**config.mk**
```make
export PLATFORM = asap7
export DESIGN_NAME = sum_seg_display
export DESIGN_NICKNAME = d
export VERILOG_FILES = /design/src/rtl/sum_seg_pkg.sv /design/src/rtl/sum_seg_display_seg7_decode.sv /design/src/rtl/sum_seg_display.sv
export SDC_FILE = /design/constraint.sdc
export NUM_CORES = 1
export LEC_CHECK = 0
export ABC_AREA = 1
export CAP_MARGIN = 30
export CORE_ASPECT_RATIO = 1.5
export CORE_MARGIN = 0.5
export CORE_UTILIZATION = 35
export CORNER = BC
export DETAILED_ROUTE_END_ITERATION = 12
export DONT_BUFFER_PORTS = 1
export GPL_TIMING_DRIVEN = 0
export SYNTH_ARGS = -nofsm -noshare
export SYNTH_HDL_FRONTEND = slang
export SYNTH_SLANG_ARGS = --single-unit
```
**constraint.sdc**
```tcl
# times in ps, capacitances in fF
create_clock -name clk -period 160 [get_ports clk]
set_clock_uncertainty 15 [all_clocks]
set_input_delay 16 -clock clk [delete_from_list [all_inputs] [get_ports clk]]
set_output_delay 16 -clock clk [all_outputs]
set_load 2 [all_outputs]
```
**src/rtl/sum_seg_pkg.sv**
```systemverilog
// Shared types and constants for the adder-result seven-segment display stage.
// Contents: FSM state enum, datapath widths, CONV shift count, segment patterns
// ({g,f,e,d,c,b,a}, active-high, common cathode) and the double-dabble +3 helper.
package sum_seg_pkg;

   typedef enum logic {
      IDLE = 1'b0,
      CONV = 1'b1
   } state_t;

   localparam int unsigned BCD_W       = 4;
   localparam int unsigned SUM_W       = 5;
   localparam int unsigned CONV_SHIFTS = 5;
   localparam int unsigned CNT_W       = 3;
   localparam int unsigned SEG_W       = 7;

   localparam logic [SEG_W-1:0] SEG_0     = 7'h3F;
   localparam logic [SEG_W-1:0] SEG_1     = 7'h06;
   localparam logic [SEG_W-1:0] SEG_2     = 7'h5B;
   localparam logic [SEG_W-1:0] SEG_3     = 7'h4F;
   localparam logic [SEG_W-1:0] SEG_4     = 7'h66;
   localparam logic [SEG_W-1:0] SEG_5     = 7'h6D;
   localparam logic [SEG_W-1:0] SEG_6     = 7'h7D;
   localparam logic [SEG_W-1:0] SEG_7     = 7'h07;
   localparam logic [SEG_W-1:0] SEG_8     = 7'h7F;
   localparam logic [SEG_W-1:0] SEG_9     = 7'h6F;
   localparam logic [SEG_W-1:0] SEG_BLANK = 7'h00;

   // Double-dabble correction: a digit of 5 or more would overflow past 9 on the next shift.
   function automatic logic [BCD_W-1:0] add3(input logic [BCD_W-1:0] d);
      return (d >= BCD_W'(5)) ? BCD_W'(d + BCD_W'(3)) : d;
   endfunction

endpackage

```
**src/rtl/sum_seg_display_seg7_decode.sv**
```systemverilog
// seg7_decode: combinational BCD digit to seven-segment pattern.
// Ports:
//   bcd  in  4  BCD digit; codes 10-15 decode to all segments off
//   seg  out 7  segments {g,f,e,d,c,b,a}, active-high
module seg7_decode
   import sum_seg_pkg::*;
(
   input  logic [BCD_W-1:0] bcd,
   output logic [SEG_W-1:0] seg
);

   always_comb begin
      seg = SEG_BLANK;
      case (bcd)
         4'd0:    seg = SEG_0;
         4'd1:    seg = SEG_1;
         4'd2:    seg = SEG_2;
         4'd3:    seg = SEG_3;
         4'd4:    seg = SEG_4;
         4'd5:    seg = SEG_5;
         4'd6:    seg = SEG_6;
         4'd7:    seg = SEG_7;
         4'd8:    seg = SEG_8;
         4'd9:    seg = SEG_9;
         default: seg = SEG_BLANK;
      endcase
   end

endmodule

```
**src/rtl/sum_seg_display.sv**
```systemverilog
// sum_seg_display: captures the 5-bit adder result {cout,sum}, converts it to two
// BCD digits with a sequential double-dabble engine (5 shifts) and drives a
// two-digit time-multiplexed common-cathode seven-segment display.
// Parameters:
//   REFRESH_W  width of the refresh counter; digit select toggles on every wrap
// Ports:
//   clk        in   1  clock, rising edge
//   rst_n      in   1  asynchronous active-low reset
//   ena        in   1  design enable; low freezes all state
//   sum_in     in   5  adder result, unsigned 0-31
//   sum_valid  in   1  sum_in valid this cycle (ignored while busy)
//   busy       out  1  conversion in progress
//   done       out  1  one-cycle pulse when the digit registers update
//   seg        out  7  segments {g,f,e,d,c,b,a}, decoded from the selected digit
//   digit_en   out  2  one-hot digit select: 01 units, 10 tens
// Build option:
//   SUM_SEG_BLANK_EN  blank the tens digit when it is zero (digit_en still 10)
module sum_seg_display
   import sum_seg_pkg::*;
#(
   parameter int unsigned REFRESH_W = 10
)(
   input  logic             clk,
   input  logic             rst_n,
   input  logic             ena,
   input  logic [SUM_W-1:0] sum_in,
   input  logic             sum_valid,
   output logic             busy,
   output logic             done,
   output logic [SEG_W-1:0] seg,
   output logic [1:0]       digit_en
);

   localparam int unsigned SCR_W = 2 * BCD_W;
   localparam int unsigned SHR_W = SCR_W + SUM_W;

   state_t               state_q, state_d;
   logic [SUM_W-1:0]     bin_q, bin_d;
   logic [SCR_W-1:0]     bcd_q, bcd_d;
   logic [CNT_W-1:0]     cnt_q, cnt_d;
   logic [BCD_W-1:0]     tens_q, tens_d;
   logic [BCD_W-1:0]     units_q, units_d;
   logic                 busy_q, busy_d;
   logic                 done_q, done_d;
   logic [REFRESH_W-1:0] refresh_q, refresh_d;
   logic                 dsel_q, dsel_d;

   logic [SCR_W-1:0]     bcd_adj;
   logic [SHR_W-1:0]     shifted;
   logic [BCD_W-1:0]     digit_c;
   logic [SEG_W-1:0]     seg_dec_c;

   // State register: every register holds while ena is low.
   always_ff @(posedge clk or negedge rst_n) begin
      if (!rst_n) begin
         state_q   <= IDLE;
         bin_q     <= '0;
         bcd_q     <= '0;
         cnt_q     <= '0;
         tens_q    <= '0;
         units_q   <= '0;
         busy_q    <= 1'b0;
         done_q    <= 1'b0;
         refresh_q <= '0;
         dsel_q    <= 1'b0;
      end else if (ena) begin
         state_q   <= state_d;
         bin_q     <= bin_d;
         bcd_q     <= bcd_d;
         cnt_q     <= cnt_d;
         tens_q    <= tens_d;
         units_q   <= units_d;
         busy_q    <= busy_d;
         done_q    <= done_d;
         refresh_q <= refresh_d;
         dsel_q    <= dsel_d;
      end
   end

   // Next-state: FSM, double-dabble step, digit capture and refresh.
   always_comb begin
      state_d   = state_q;
      bin_d     = bin_q;
      bcd_d     = bcd_q;
      cnt_d     = cnt_q;
      tens_d    = tens_q;
      units_d   = units_q;
      busy_d    = busy_q;
      done_d    = 1'b0;
      refresh_d = refresh_q + REFRESH_W'(1);
      dsel_d    = (&refresh_q) ? ~dsel_q : dsel_q;

      bcd_adj = {add3(bcd_q[SCR_W-1 -: BCD_W]), add3(bcd_q[BCD_W-1:0])};
      shifted = {bcd_adj, bin_q} << 1;

      case (state_q)
         IDLE: begin
            if (sum_valid) begin
               state_d = CONV;
               bin_d   = sum_in;
               bcd_d   = '0;
               cnt_d   = '0;
               busy_d  = 1'b1;
            end
         end
         CONV: begin
            bcd_d = shifted[SUM_W +: SCR_W];
            bin_d = shifted[SUM_W-1:0];
            cnt_d = cnt_q + CNT_W'(1);
            // Last shift: publish both digits in the same edge so the display never shows a partial result.
            if (cnt_q == CNT_W'(CONV_SHIFTS - 1)) begin
               state_d = IDLE;
               busy_d  = 1'b0;
               done_d  = 1'b1;
               tens_d  = shifted[SUM_W + BCD_W +: BCD_W];
               units_d = shifted[SUM_W +: BCD_W];
            end
         end
         default: state_d = IDLE;
      endcase
   end

   // Digit mux ahead of the single decoder.
   assign digit_c = dsel_q ? tens_q : units_q;

   seg7_decode u_seg7_decode (
      .bcd (digit_c),
      .seg (seg_dec_c)
   );

`ifdef SUM_SEG_BLANK_EN
   assign seg = (dsel_q && (tens_q == '0)) ? SEG_BLANK : seg_dec_c;
`else
   assign seg = seg_dec_c;
`endif

   assign digit_en = dsel_q ? 2'b10 : 2'b01;
   assign busy     = busy_q;
   assign done     = done_q;

endmodule

```
==> summary.txt, run 1 <==
Setup path
  • Worst path cell trace: BUFx6f, NAND2x2, OAI21x1, NAND2x1, NAND2x1, INVx2, AOI21x1
  • Critical setup path kind: register to primary output
  • Most numerous cell on the critical path: NAND2x1_ASAP7_75t_R
  • Maximum cell stage delay along the critical path: 63 ps
  • Crit path max-delay cell type: DFFASRHQNx1_ASAP7_75t_R
  • Worst path required time: 129 ps
  • Peak fanout along the critical path: 5
  • Critical path buffer and inverter count: 2
  • Nature of the critical path startpoint: register
  • Endpoint kind of the worst setup timing path: primary output
  • Worst path arrival time: 208 ps
  • Largest delay share family, worst path: flip-flops

Clock network
  • Clock-pin transition on the worst setup and hold timing paths: 17 ps
  • Number of H-tree levels: 2
  • Number of buffers added by the clock tree synthesis step: 5
  • Clock tree buffer depth: 2
  • TritonCTS clock tree: done
  • Sink Count: 38
  • CTS Root Cell: BUFx4_ASAP7_75t_R
  • Clock network latency to the later pin of the worst-skew pair: 42 ps

Layout
  • Area used by sequential logic in the layout: 14.4 sq um
  • Area of the multi-input gates: 16.6 sq um
  • Count of fill cells added during filler insertion: 492
  • Layout Nets: 346
  • Final std cells w/o fill: 424
  • Leading cell types in the layout, fill and taps excluded: DFFASRHQNx1_ASAP7_75t_R (38), TIEHIx1_ASAP7_75t_R (38), BUFx2_ASAP7_75t_R (31)
  • Number of antenna cells inserted: 0
  • Ratio of cells with drive above 1 in the final layout: 0.391
  • Area added between synthesis and finish: 34.8%
  • Finished Core Util: 0.484

Drt
  • Number of optimization iterations in the first detailed-route pass: 4
  • Vias after detailed routing: 2141
  • Count of unresolved DRC violations after routing: 0
  • Length of routed M4 wiring: 35 microns
  • Via count normalized by instance count: 5.05
  • Routed M2 length: 190 microns
  • Number of DRC violations after detailed-routing iteration 0: 21
  • Final Routed Wirelength: 540 microns
  • Post-DRT Antenna Nets: 0
  • M3 routed wirelength: 303 microns
  • Drt wl/cell: 1.27 microns

Synth
  • Synth Warn #: 1
  • Yosys reg bits: 38
  • Synthesized area: 32.7 sq um
  • Sequential cell area fraction in the yosys report: 0.441
  • Number of instances in the synthesized netlist: 230
  • Synth unique cells: 27
  • Average size of a mapped cell: 0.142 sq um

Global routing
  • Vias in the first global route: 2061
  • Overflow after GRT: 0
  • Largest net degree at the start of global routing: 39
  • Wire length of the first global-routing pass: 916 microns
  • Overall Global Routing Usage: 0.0636

Placement
  • Placement-stage worst setup slack: -37.8 ps
  • Placed instance count: 353
  • Total of buffers placed on input and output ports: 0
  • GP Congestion: 0.524
  • Detail Placement HPWL: 366 microns

Timing
  • Minimum period implied by the final worst setup slack: 239 ps
  • Final hold violation count: 4
  • Unrepaired setup endpoints after global routing: true
  • Post-route fraction of the period consumed by the critical path: 1.49
  • Count of final max-slew check failures: 0
  • Final hold slack: -0.456 ps
  • Final setup fails: 9
  • Final worst setup slack: -78.8 ps
  • Worst-Margin Slew: 128 ps
  • Rel. slew slack: 0.600
  • Peak clock frequency supported by timing: 4190 MHz

Floorplan
  • Row cnt: 43
  • Die span in x: 8.89 microns
  • Starting utilization of the core area: 0.359
  • Total die area: 114 sq um
  • Area of the core: 90.9 sq um
  • Die extent in y: 12.8 microns
  • Top-level port count: 20

Power
  • Power per cell area: 49100 mW/mm^2
  • Internal power contribution: 1.24 mW
  • Logic pwr share: 0.602
  • Switching power: 921 uW
  • Part of the total power dissipated in sequential elements: 0.301
  • PnR Total Power: 2.16 mW
  • Net Sw Frac: 0.426
  • Share of power burned in the clock network: 0.097
  • LEAKAGE: 24.3 nW
  • Worst vdd rail ir drop: 0.0111 V

Status
  • Violated checks: negative hold slack, negative setup slack
  • Outcome: finished with violations

Min path
  • Class of the worst hold path: primary input to asynchronous set/reset pin

Job
  • Max-cap violations: 0
[final cells by class]
type / instances / share of cell area
clock buffer: 7 / 0.0149
timing repair buffer: 63 / 0.125
buffer: 5 / 0.0149
tap: 86 / 0.0570
inverter: 39 / 0.0447
clock inverter: 1 / 0.00166
multi-input combinational: 147 / 0.377
sequential: 38 / 0.327
tie: 38 / 0.0377
[path summary, 6_finish.rpt]
| check | startpoint | cells after the start | endpoint | slack, ps |
|---|---|---|---|---|
| worst max-delay path | dsel_q$_DFFE_PN0P_ | 7 | seg[3] | -79 |
| worst min-delay path | rst_n | 3 | bcd_q[5]$_DFFE_PN0P_ | -0.5 |
| worst max register to register | state_q$_DFFE_PN0P_ | 6 | units_q[3]$_DFFE_PN0P_ | -3 |
| worst min register to register | bin_q[4]$_DFFE_PN0P_ | 1 | bcd_q[0]$_DFFE_PN0P_ | 24 |
| max in group asynchronous | rst_n | 3 | tens_q[2]$_DFFE_PN0P_ | 100 |
| min in group clk | ena | 5 | dsel_q$_DFFE_PN0P_ | 4 |
[power groups by stage]
stage               Sequential [mW]  Combinational, mW  Clock [mW]
floorplan                     0.672              0.953           0
global placement              0.684               1.01           0
detailed placement            0.685               1.02           0
CTS                           0.649               1.26       0.217
global route                  0.659               1.36       0.227
finish                        0.650               1.30       0.210
[cells in the mapped netlist]
| cell type | instances | area (sq um) |
|---|---|---|
| NOR2x1_ASAP7_75t_R | 18 | 1.57 |
| AND2x2_ASAP7_75t_R | 8 | 0.700 |
| XOR2x2_ASAP7_75t_R | 8 | 1.28 |
| BUFx2_ASAP7_75t_R | 2 | 0.146 |
| INVx5_ASAP7_75t_R | 1 | 0.102 |
| INVx1_ASAP7_75t_R | 36 | 1.57 |
| BUFx6f_ASAP7_75t_R | 3 | 0.437 |
| NAND2x1_ASAP7_75t_R | 36 | 3.15 |
| NAND2x2_ASAP7_75t_R | 1 | 0.146 |
| OA21x2_ASAP7_75t_R | 5 | 0.510 |
| OAI22x1_ASAP7_75t_R | 2 | 0.292 |
| XOR2x1_ASAP7_75t_R | 1 | 0.175 |
| OR2x2_ASAP7_75t_R | 6 | 0.525 |
| INVx2_ASAP7_75t_R | 1 | 0.0583 |
| TIEHIx1_ASAP7_75t_R | 1 | 0.0437 |
| DFFASRHQNx1_ASAP7_75t_R | 38 | 14.4 |
| AO21x1_ASAP7_75t_R | 6 | 0.525 |
| AO22x1_ASAP7_75t_R | 1 | 0.131 |
| AO221x1_ASAP7_75t_R | 4 | 0.583 |
| AOI21x1_ASAP7_75t_R | 7 | 0.816 |
| XNOR2x2_ASAP7_75t_R | 3 | 0.481 |
| OAI21x1_ASAP7_75t_R | 22 | 2.57 |
| NOR3x1_ASAP7_75t_R | 3 | 0.481 |
| INVx4_ASAP7_75t_R | 1 | 0.0875 |
| AND3x1_ASAP7_75t_R | 9 | 0.787 |
| NOR2x2_ASAP7_75t_R | 3 | 0.437 |
| NAND3x1_ASAP7_75t_R | 4 | 0.642 |
[registers in the layout, summed over array words and instances (netlist names)]
name and cells:
bcd_q 8, bin_q 5, busy 1, cnt_q 3, done 1, dsel_q 1, refresh_q 10, state_q 1
tens_q 4, units_q 4
[cells by family after synthesis]
kind of cell,share of synthesized area
buffers and inverters,0.0737
DFF,0.441
other,0.00134
xor gates and xnor gates,0.0594
AOI/OAI and AO/OA,0.166
and+or+nand+nor,0.258
[stage by stage]
step                      setup TNS, ps  hold WS [ps]  area [sq um]
final                              -556        -0.456          44.0
after global routing               -636          3.05          44.0
after CTS                          -577         0.176          42.9
after detailed placement           -477         -14.9          37.1
after global placement             -469         -14.6          37.1
after floorplan                    -218         -15.9          34.6
[metal layers]
layer | part of all wire | GRT usage | vias up
M7 | 0 | 0 | -
M6 | 0 | 0 | 0
M5 | 0.020 | 0.0199 | 0
M4 | 0.065 | 0.0176 | 13
M3 | 0.56 | 0.141 | 79
M2 | 0.35 | 0.129 | 1158
M1 | - | - | 891
[worst min-delay path, cell delays in order]
cell               delay [ps]
BUFx2_ASAP7_75t_R          10
BUFx2_ASAP7_75t_R          12
BUFx2_ASAP7_75t_R          48
[timing repair]
action | CTS | global route
setup buffers | 24 | 10
setup endpoints to repair | 32 | 28
cloned | 2 | 0
hold endpoints to repair | 58 | 7
hold buffers | 27 | 1
resized for setup | 22 | 9
pin swaps | 15 | 14
No activity file was read; power rests on OpenSTA's default activity.
==> inputs of run 2 (changes only) <==
--- a/config.mk
+++ b/config.mk
@@ -11,3 +11,3 @@
 export CORE_MARGIN = 0.5
-export CORE_UTILIZATION = 35
+export CORE_UTILIZATION = 57
 export CORNER = BC
@@ -16,2 +16,3 @@
 export GPL_TIMING_DRIVEN = 0
+export PLACE_DENSITY = 0.78
 export SYNTH_ARGS = -nofsm -noshare
==> constraint.sdc (replaced) <==
# times in ps, capacitances in fF
create_clock -name clk -period 160 [get_ports clk]
set_clock_uncertainty 15 [all_clocks]
set_input_delay 32 -clock clk [delete_from_list [all_inputs] [get_ports clk]]
set_output_delay 32 -clock clk [all_outputs]
set_load 2 [all_outputs]
==> summary.txt, run 2 (same netlist as run 1, synthesis figures left out) <==
Status
  • Outcome: finished with violations (unchanged)
  • Violated checks: negative setup slack (was negative hold slack, negative setup slack)

Power
  • LEAKAGE: 24.4 nW (was 24.3 nW)
  • Internal power contribution: 1.28 mW (was 1.24 mW)
  • Switching power: 965 uW (was 921 uW)
  • Power per cell area: 51700 mW/mm^2 (was 49100 mW/mm^2)
  • Share of power burned in the clock network: 0.114 (was 0.097)
  • Net Sw Frac: 0.431 (was 0.426)
  • Logic pwr share: 0.597 (was 0.602)
  • Part of the total power dissipated in sequential elements: 0.290 (was 0.301)
  • Worst vdd rail ir drop: 0.0102 V (was 0.0111 V)

Drt
  • Via count normalized by instance count: 5.53 (was 5.05)
  • Post-DRT Antenna Nets: 0 (unchanged)
  • Vias after detailed routing: 2180 (was 2141)
  • Number of optimization iterations in the first detailed-route pass: 3 (was 4)
  • Count of unresolved DRC violations after routing: 0 (unchanged)
  • Drt wl/cell: 1.38 microns (was 1.27 microns)
  • Final Routed Wirelength: 545 microns (was 540 microns)
  • Number of DRC violations after detailed-routing iteration 0: 50 (was 21)

Timing
  • Final hold violation count: 0 (was 4)
  • Post-route fraction of the period consumed by the critical path: 1.58 (was 1.49)
  • Minimum period implied by the final worst setup slack: 253 ps (was 239 ps)
  • Unrepaired setup endpoints after global routing: true (unchanged)
  • Final setup fails: 20 (was 9)
  • Count of final max-slew check failures: 0 (unchanged)
  • Worst-Margin Slew: 126 ps (was 128 ps)
  • Rel. slew slack: 0.605 (was 0.600)
  • Final worst setup slack: -92.6 ps (was -78.8 ps)
  • Peak clock frequency supported by timing: 3960 MHz (was 4190 MHz)

Global routing
  • Wire length of the first global-routing pass: 911 microns (was 916 microns)
  • Most used routing layer in global routing: M3 (unchanged)
  • Overflow after GRT: 0 (unchanged)
  • GR Layer Usage M4: 0.0168 (was 0.0176)
  • Vias in the first global route: 2121 (was 2061)
  • Global-route track usage on M3: 0.215 (was 0.141)
  • Largest net degree at the start of global routing: 39 (unchanged)
  • M2 track demand over resource in global routing: 0.206 (was 0.129)
  • Overall Global Routing Usage: 0.0966 (was 0.0636)

Setup path
  • Peak fanout along the critical path: 5 (unchanged)
  • Endpoint kind of the worst setup timing path: primary output (unchanged)
  • Worst path arrival time: 206 ps (was 208 ps)
  • Worst path required time: 113 ps (was 129 ps)
  • Worst path cell trace: BUFx6f, NAND2x2, OAI21x1, AOI21x1, INVx1, OA21x2 (was BUFx6f, NAND2x2, OAI21x1, NAND2x1, NAND2x1, INVx2, AOI21x1)
  • Crit path max-delay cell type: DFFASRHQNx1_ASAP7_75t_R (unchanged)
  • Largest delay share family, worst path: flip-flops (unchanged)
  • Critical path buffer and inverter count: 2 (unchanged)
  • Maximum cell stage delay along the critical path: 65 ps (was 63 ps)
  • Nature of the critical path startpoint: register (unchanged)
  • Critical setup path kind: register to primary output (unchanged)

Layout
  • Area of the multi-input gates: 17.1 sq um (was 16.6 sq um)
  • Max reg flops: 10 (unchanged)
  • Ratio of cells with drive above 1 in the final layout: 0.387 (was 0.391)
  • Area used by sequential logic in the layout: 14.4 sq um (unchanged)
  • Layout Nets: 334 (was 346)
  • Number of antenna cells inserted: 0 (unchanged)
  • Count of fill cells added during filler insertion: 255 (was 492)
  • Registers with the most flip-flops: refresh_q (10), bcd_q (8), bin_q (5) (unchanged)
  • Area added between synthesis and finish: 32.7% (was 34.8%)
  • Register ranked first by flip-flop count: refresh_q (unchanged)
  • Final std cells w/o fill: 394 (was 424)
  • Leading cell types in the layout, fill and taps excluded: DFFASRHQNx1_ASAP7_75t_R (38), TIEHIx1_ASAP7_75t_R (38), INVx1_ASAP7_75t_R (29) (was DFFASRHQNx1_ASAP7_75t_R (38), TIEHIx1_ASAP7_75t_R (38), BUFx2_ASAP7_75t_R (31))

Clock network
  • Sink Count: 38 (unchanged)
  • Clock network latency to the later pin of the worst-skew pair: 40 ps (was 42 ps)
  • Clock-pin transition on the worst setup and hold timing paths: 29 ps (was 17 ps)
  • Number of buffers added by the clock tree synthesis step: 5 (unchanged)
  • Clock tree buffer depth: 2 (unchanged)
  • TritonCTS clock tree: done (unchanged)
  • CTS Root Cell: BUFx2_ASAP7_75t_R (was BUFx4_ASAP7_75t_R)
  • Number of H-tree levels: 2 (unchanged)

Floorplan
  • Total die area: 73.7 sq um (was 114 sq um)
  • Row cnt: 34 (was 43)
  • Die extent in y: 10.3 microns (was 12.8 microns)
  • Top-level port count: 20 (unchanged)
  • Area of the core: 56.0 sq um (was 90.9 sq um)
  • Starting utilization of the core area: 0.583 (was 0.359)
  • Die span in x: 7.18 microns (was 8.89 microns)

Placement
  • Total of buffers placed on input and output ports: 0 (unchanged)
  • Placement-stage worst setup slack: -53.7 ps (was -37.8 ps)
  • Detail Placement HPWL: 354 microns (was 366 microns)
  • Placed instance count: 335 (was 353)
  • GP Congestion: 0.511 (was 0.524)

Job
  • Max-cap violations: 0 (unchanged)

Min path
  • Class of the worst hold path: primary input to register (was primary input to asynchronous set/reset pin)
## run 2: cell count changes in the layout (fill, tap and decap cells not counted), moves of 2 or more
cell                 delta
NOR3x1_ASAP7_75t_R      -2
NAND2x1_ASAP7_75t_R     -3
BUFx2_ASAP7_75t_R      -10
NAND2x2_ASAP7_75t_R     +3
BUFx4_ASAP7_75t_R       -5
NOR3x2_ASAP7_75t_R      +2
BUFx12_ASAP7_75t_R      +2
## run 2: worst reg2reg max path, stage by stage (launching register included)
cell and delay (ps):
DFFASRHQNx1_ASAP7_75t_R 52, NOR2x2_ASAP7_75t_R 20, NOR2x2_ASAP7_75t_R 16, INVx5_ASAP7_75t_R 9
BUFx6f_ASAP7_75t_R 15, OR2x2_ASAP7_75t_R 18, OAI21x1_ASAP7_75t_R 6
## run 2: layer usage
layer | routed length [microns] | up-vias
M5 | 11 | 0
M7 | 0 | -
M6 | 0 | 0
M2 | 175 | 1207
M4 | 30 | 15
M1 | - | 866
M3 | 327 | 92
## run 2: power by group through the flow
stage / registers [mW] / logic [mW] / clock network (mW)
3_3_place_gp: 0.684 / 1.01 / 0
2_1_floorplan: 0.672 / 0.953 / 0
6_report: 0.650 / 1.34 / 0.255
4_1_cts: 0.644 / 1.23 / 0.255
3_5_place_dp: 0.687 / 1.02 / 0
5_1_grt: 0.658 / 1.39 / 0.265
## run 2: repair_timing
item	in CTS	in global routing
pin swaps	16	23
cloned	2	0
hold buffers	15	1
gates resized for setup	15	23
setup buffers	24	11
hold endpoints to repair	46	7
setup endpoints to repair	32	38
## run 2: final timing paths
check,startpoint,to,slack [ps],depth (start not counted)
max,dsel_q$_DFFE_PN0P_,seg[1],-93,6
min,sum_in[1],bin_q[1]$_DFFE_PN0P_,2,3
max reg2reg,state_q$_DFFE_PN0P_,bcd_q[1]$_DFFE_PN0P_,-3,6
min reg2reg,refresh_q[7]$_DFFE_PN0P_,refresh_q[7]$_DFFE_PN0P_,25,1
max in group asynchronous,rst_n,bcd_q[4]$_DFFE_PN0P_,95,2
min in group asynchronous,rst_n,refresh_q[7]$_DFFE_PN0P_,4,2
## run 2: stage by stage
stage	hold slack [ps]	area, sq um	setup TNS, ps	util	total power [mW]
4_1_cts	2.21	41.4	-691	0.739	2.13
3_3_place_gp	1.05	36.6	-549	0.653	1.69
6_report	1.89	43.3	-675	0.774	2.24
5_1_grt	0.411	43.3	-802	0.774	2.31
3_5_place_dp	1.02	36.6	-561	0.653	1.70
2_1_floorplan	0.0965	34.6	-330	-	1.62
## run 2: cell type report
cell class / count / area share
tie cells: 38 / 0.0383
repair buffers: 51 / 0.107
flip-flops and latches: 38 / 0.332
inverters: 39 / 0.0447
clock inverters: 1 / 0.00168
clock buffers: 7 / 0.0192
plain buffers: 5 / 0.0168
multi-input cells: 147 / 0.394
well taps: 68 / 0.0457
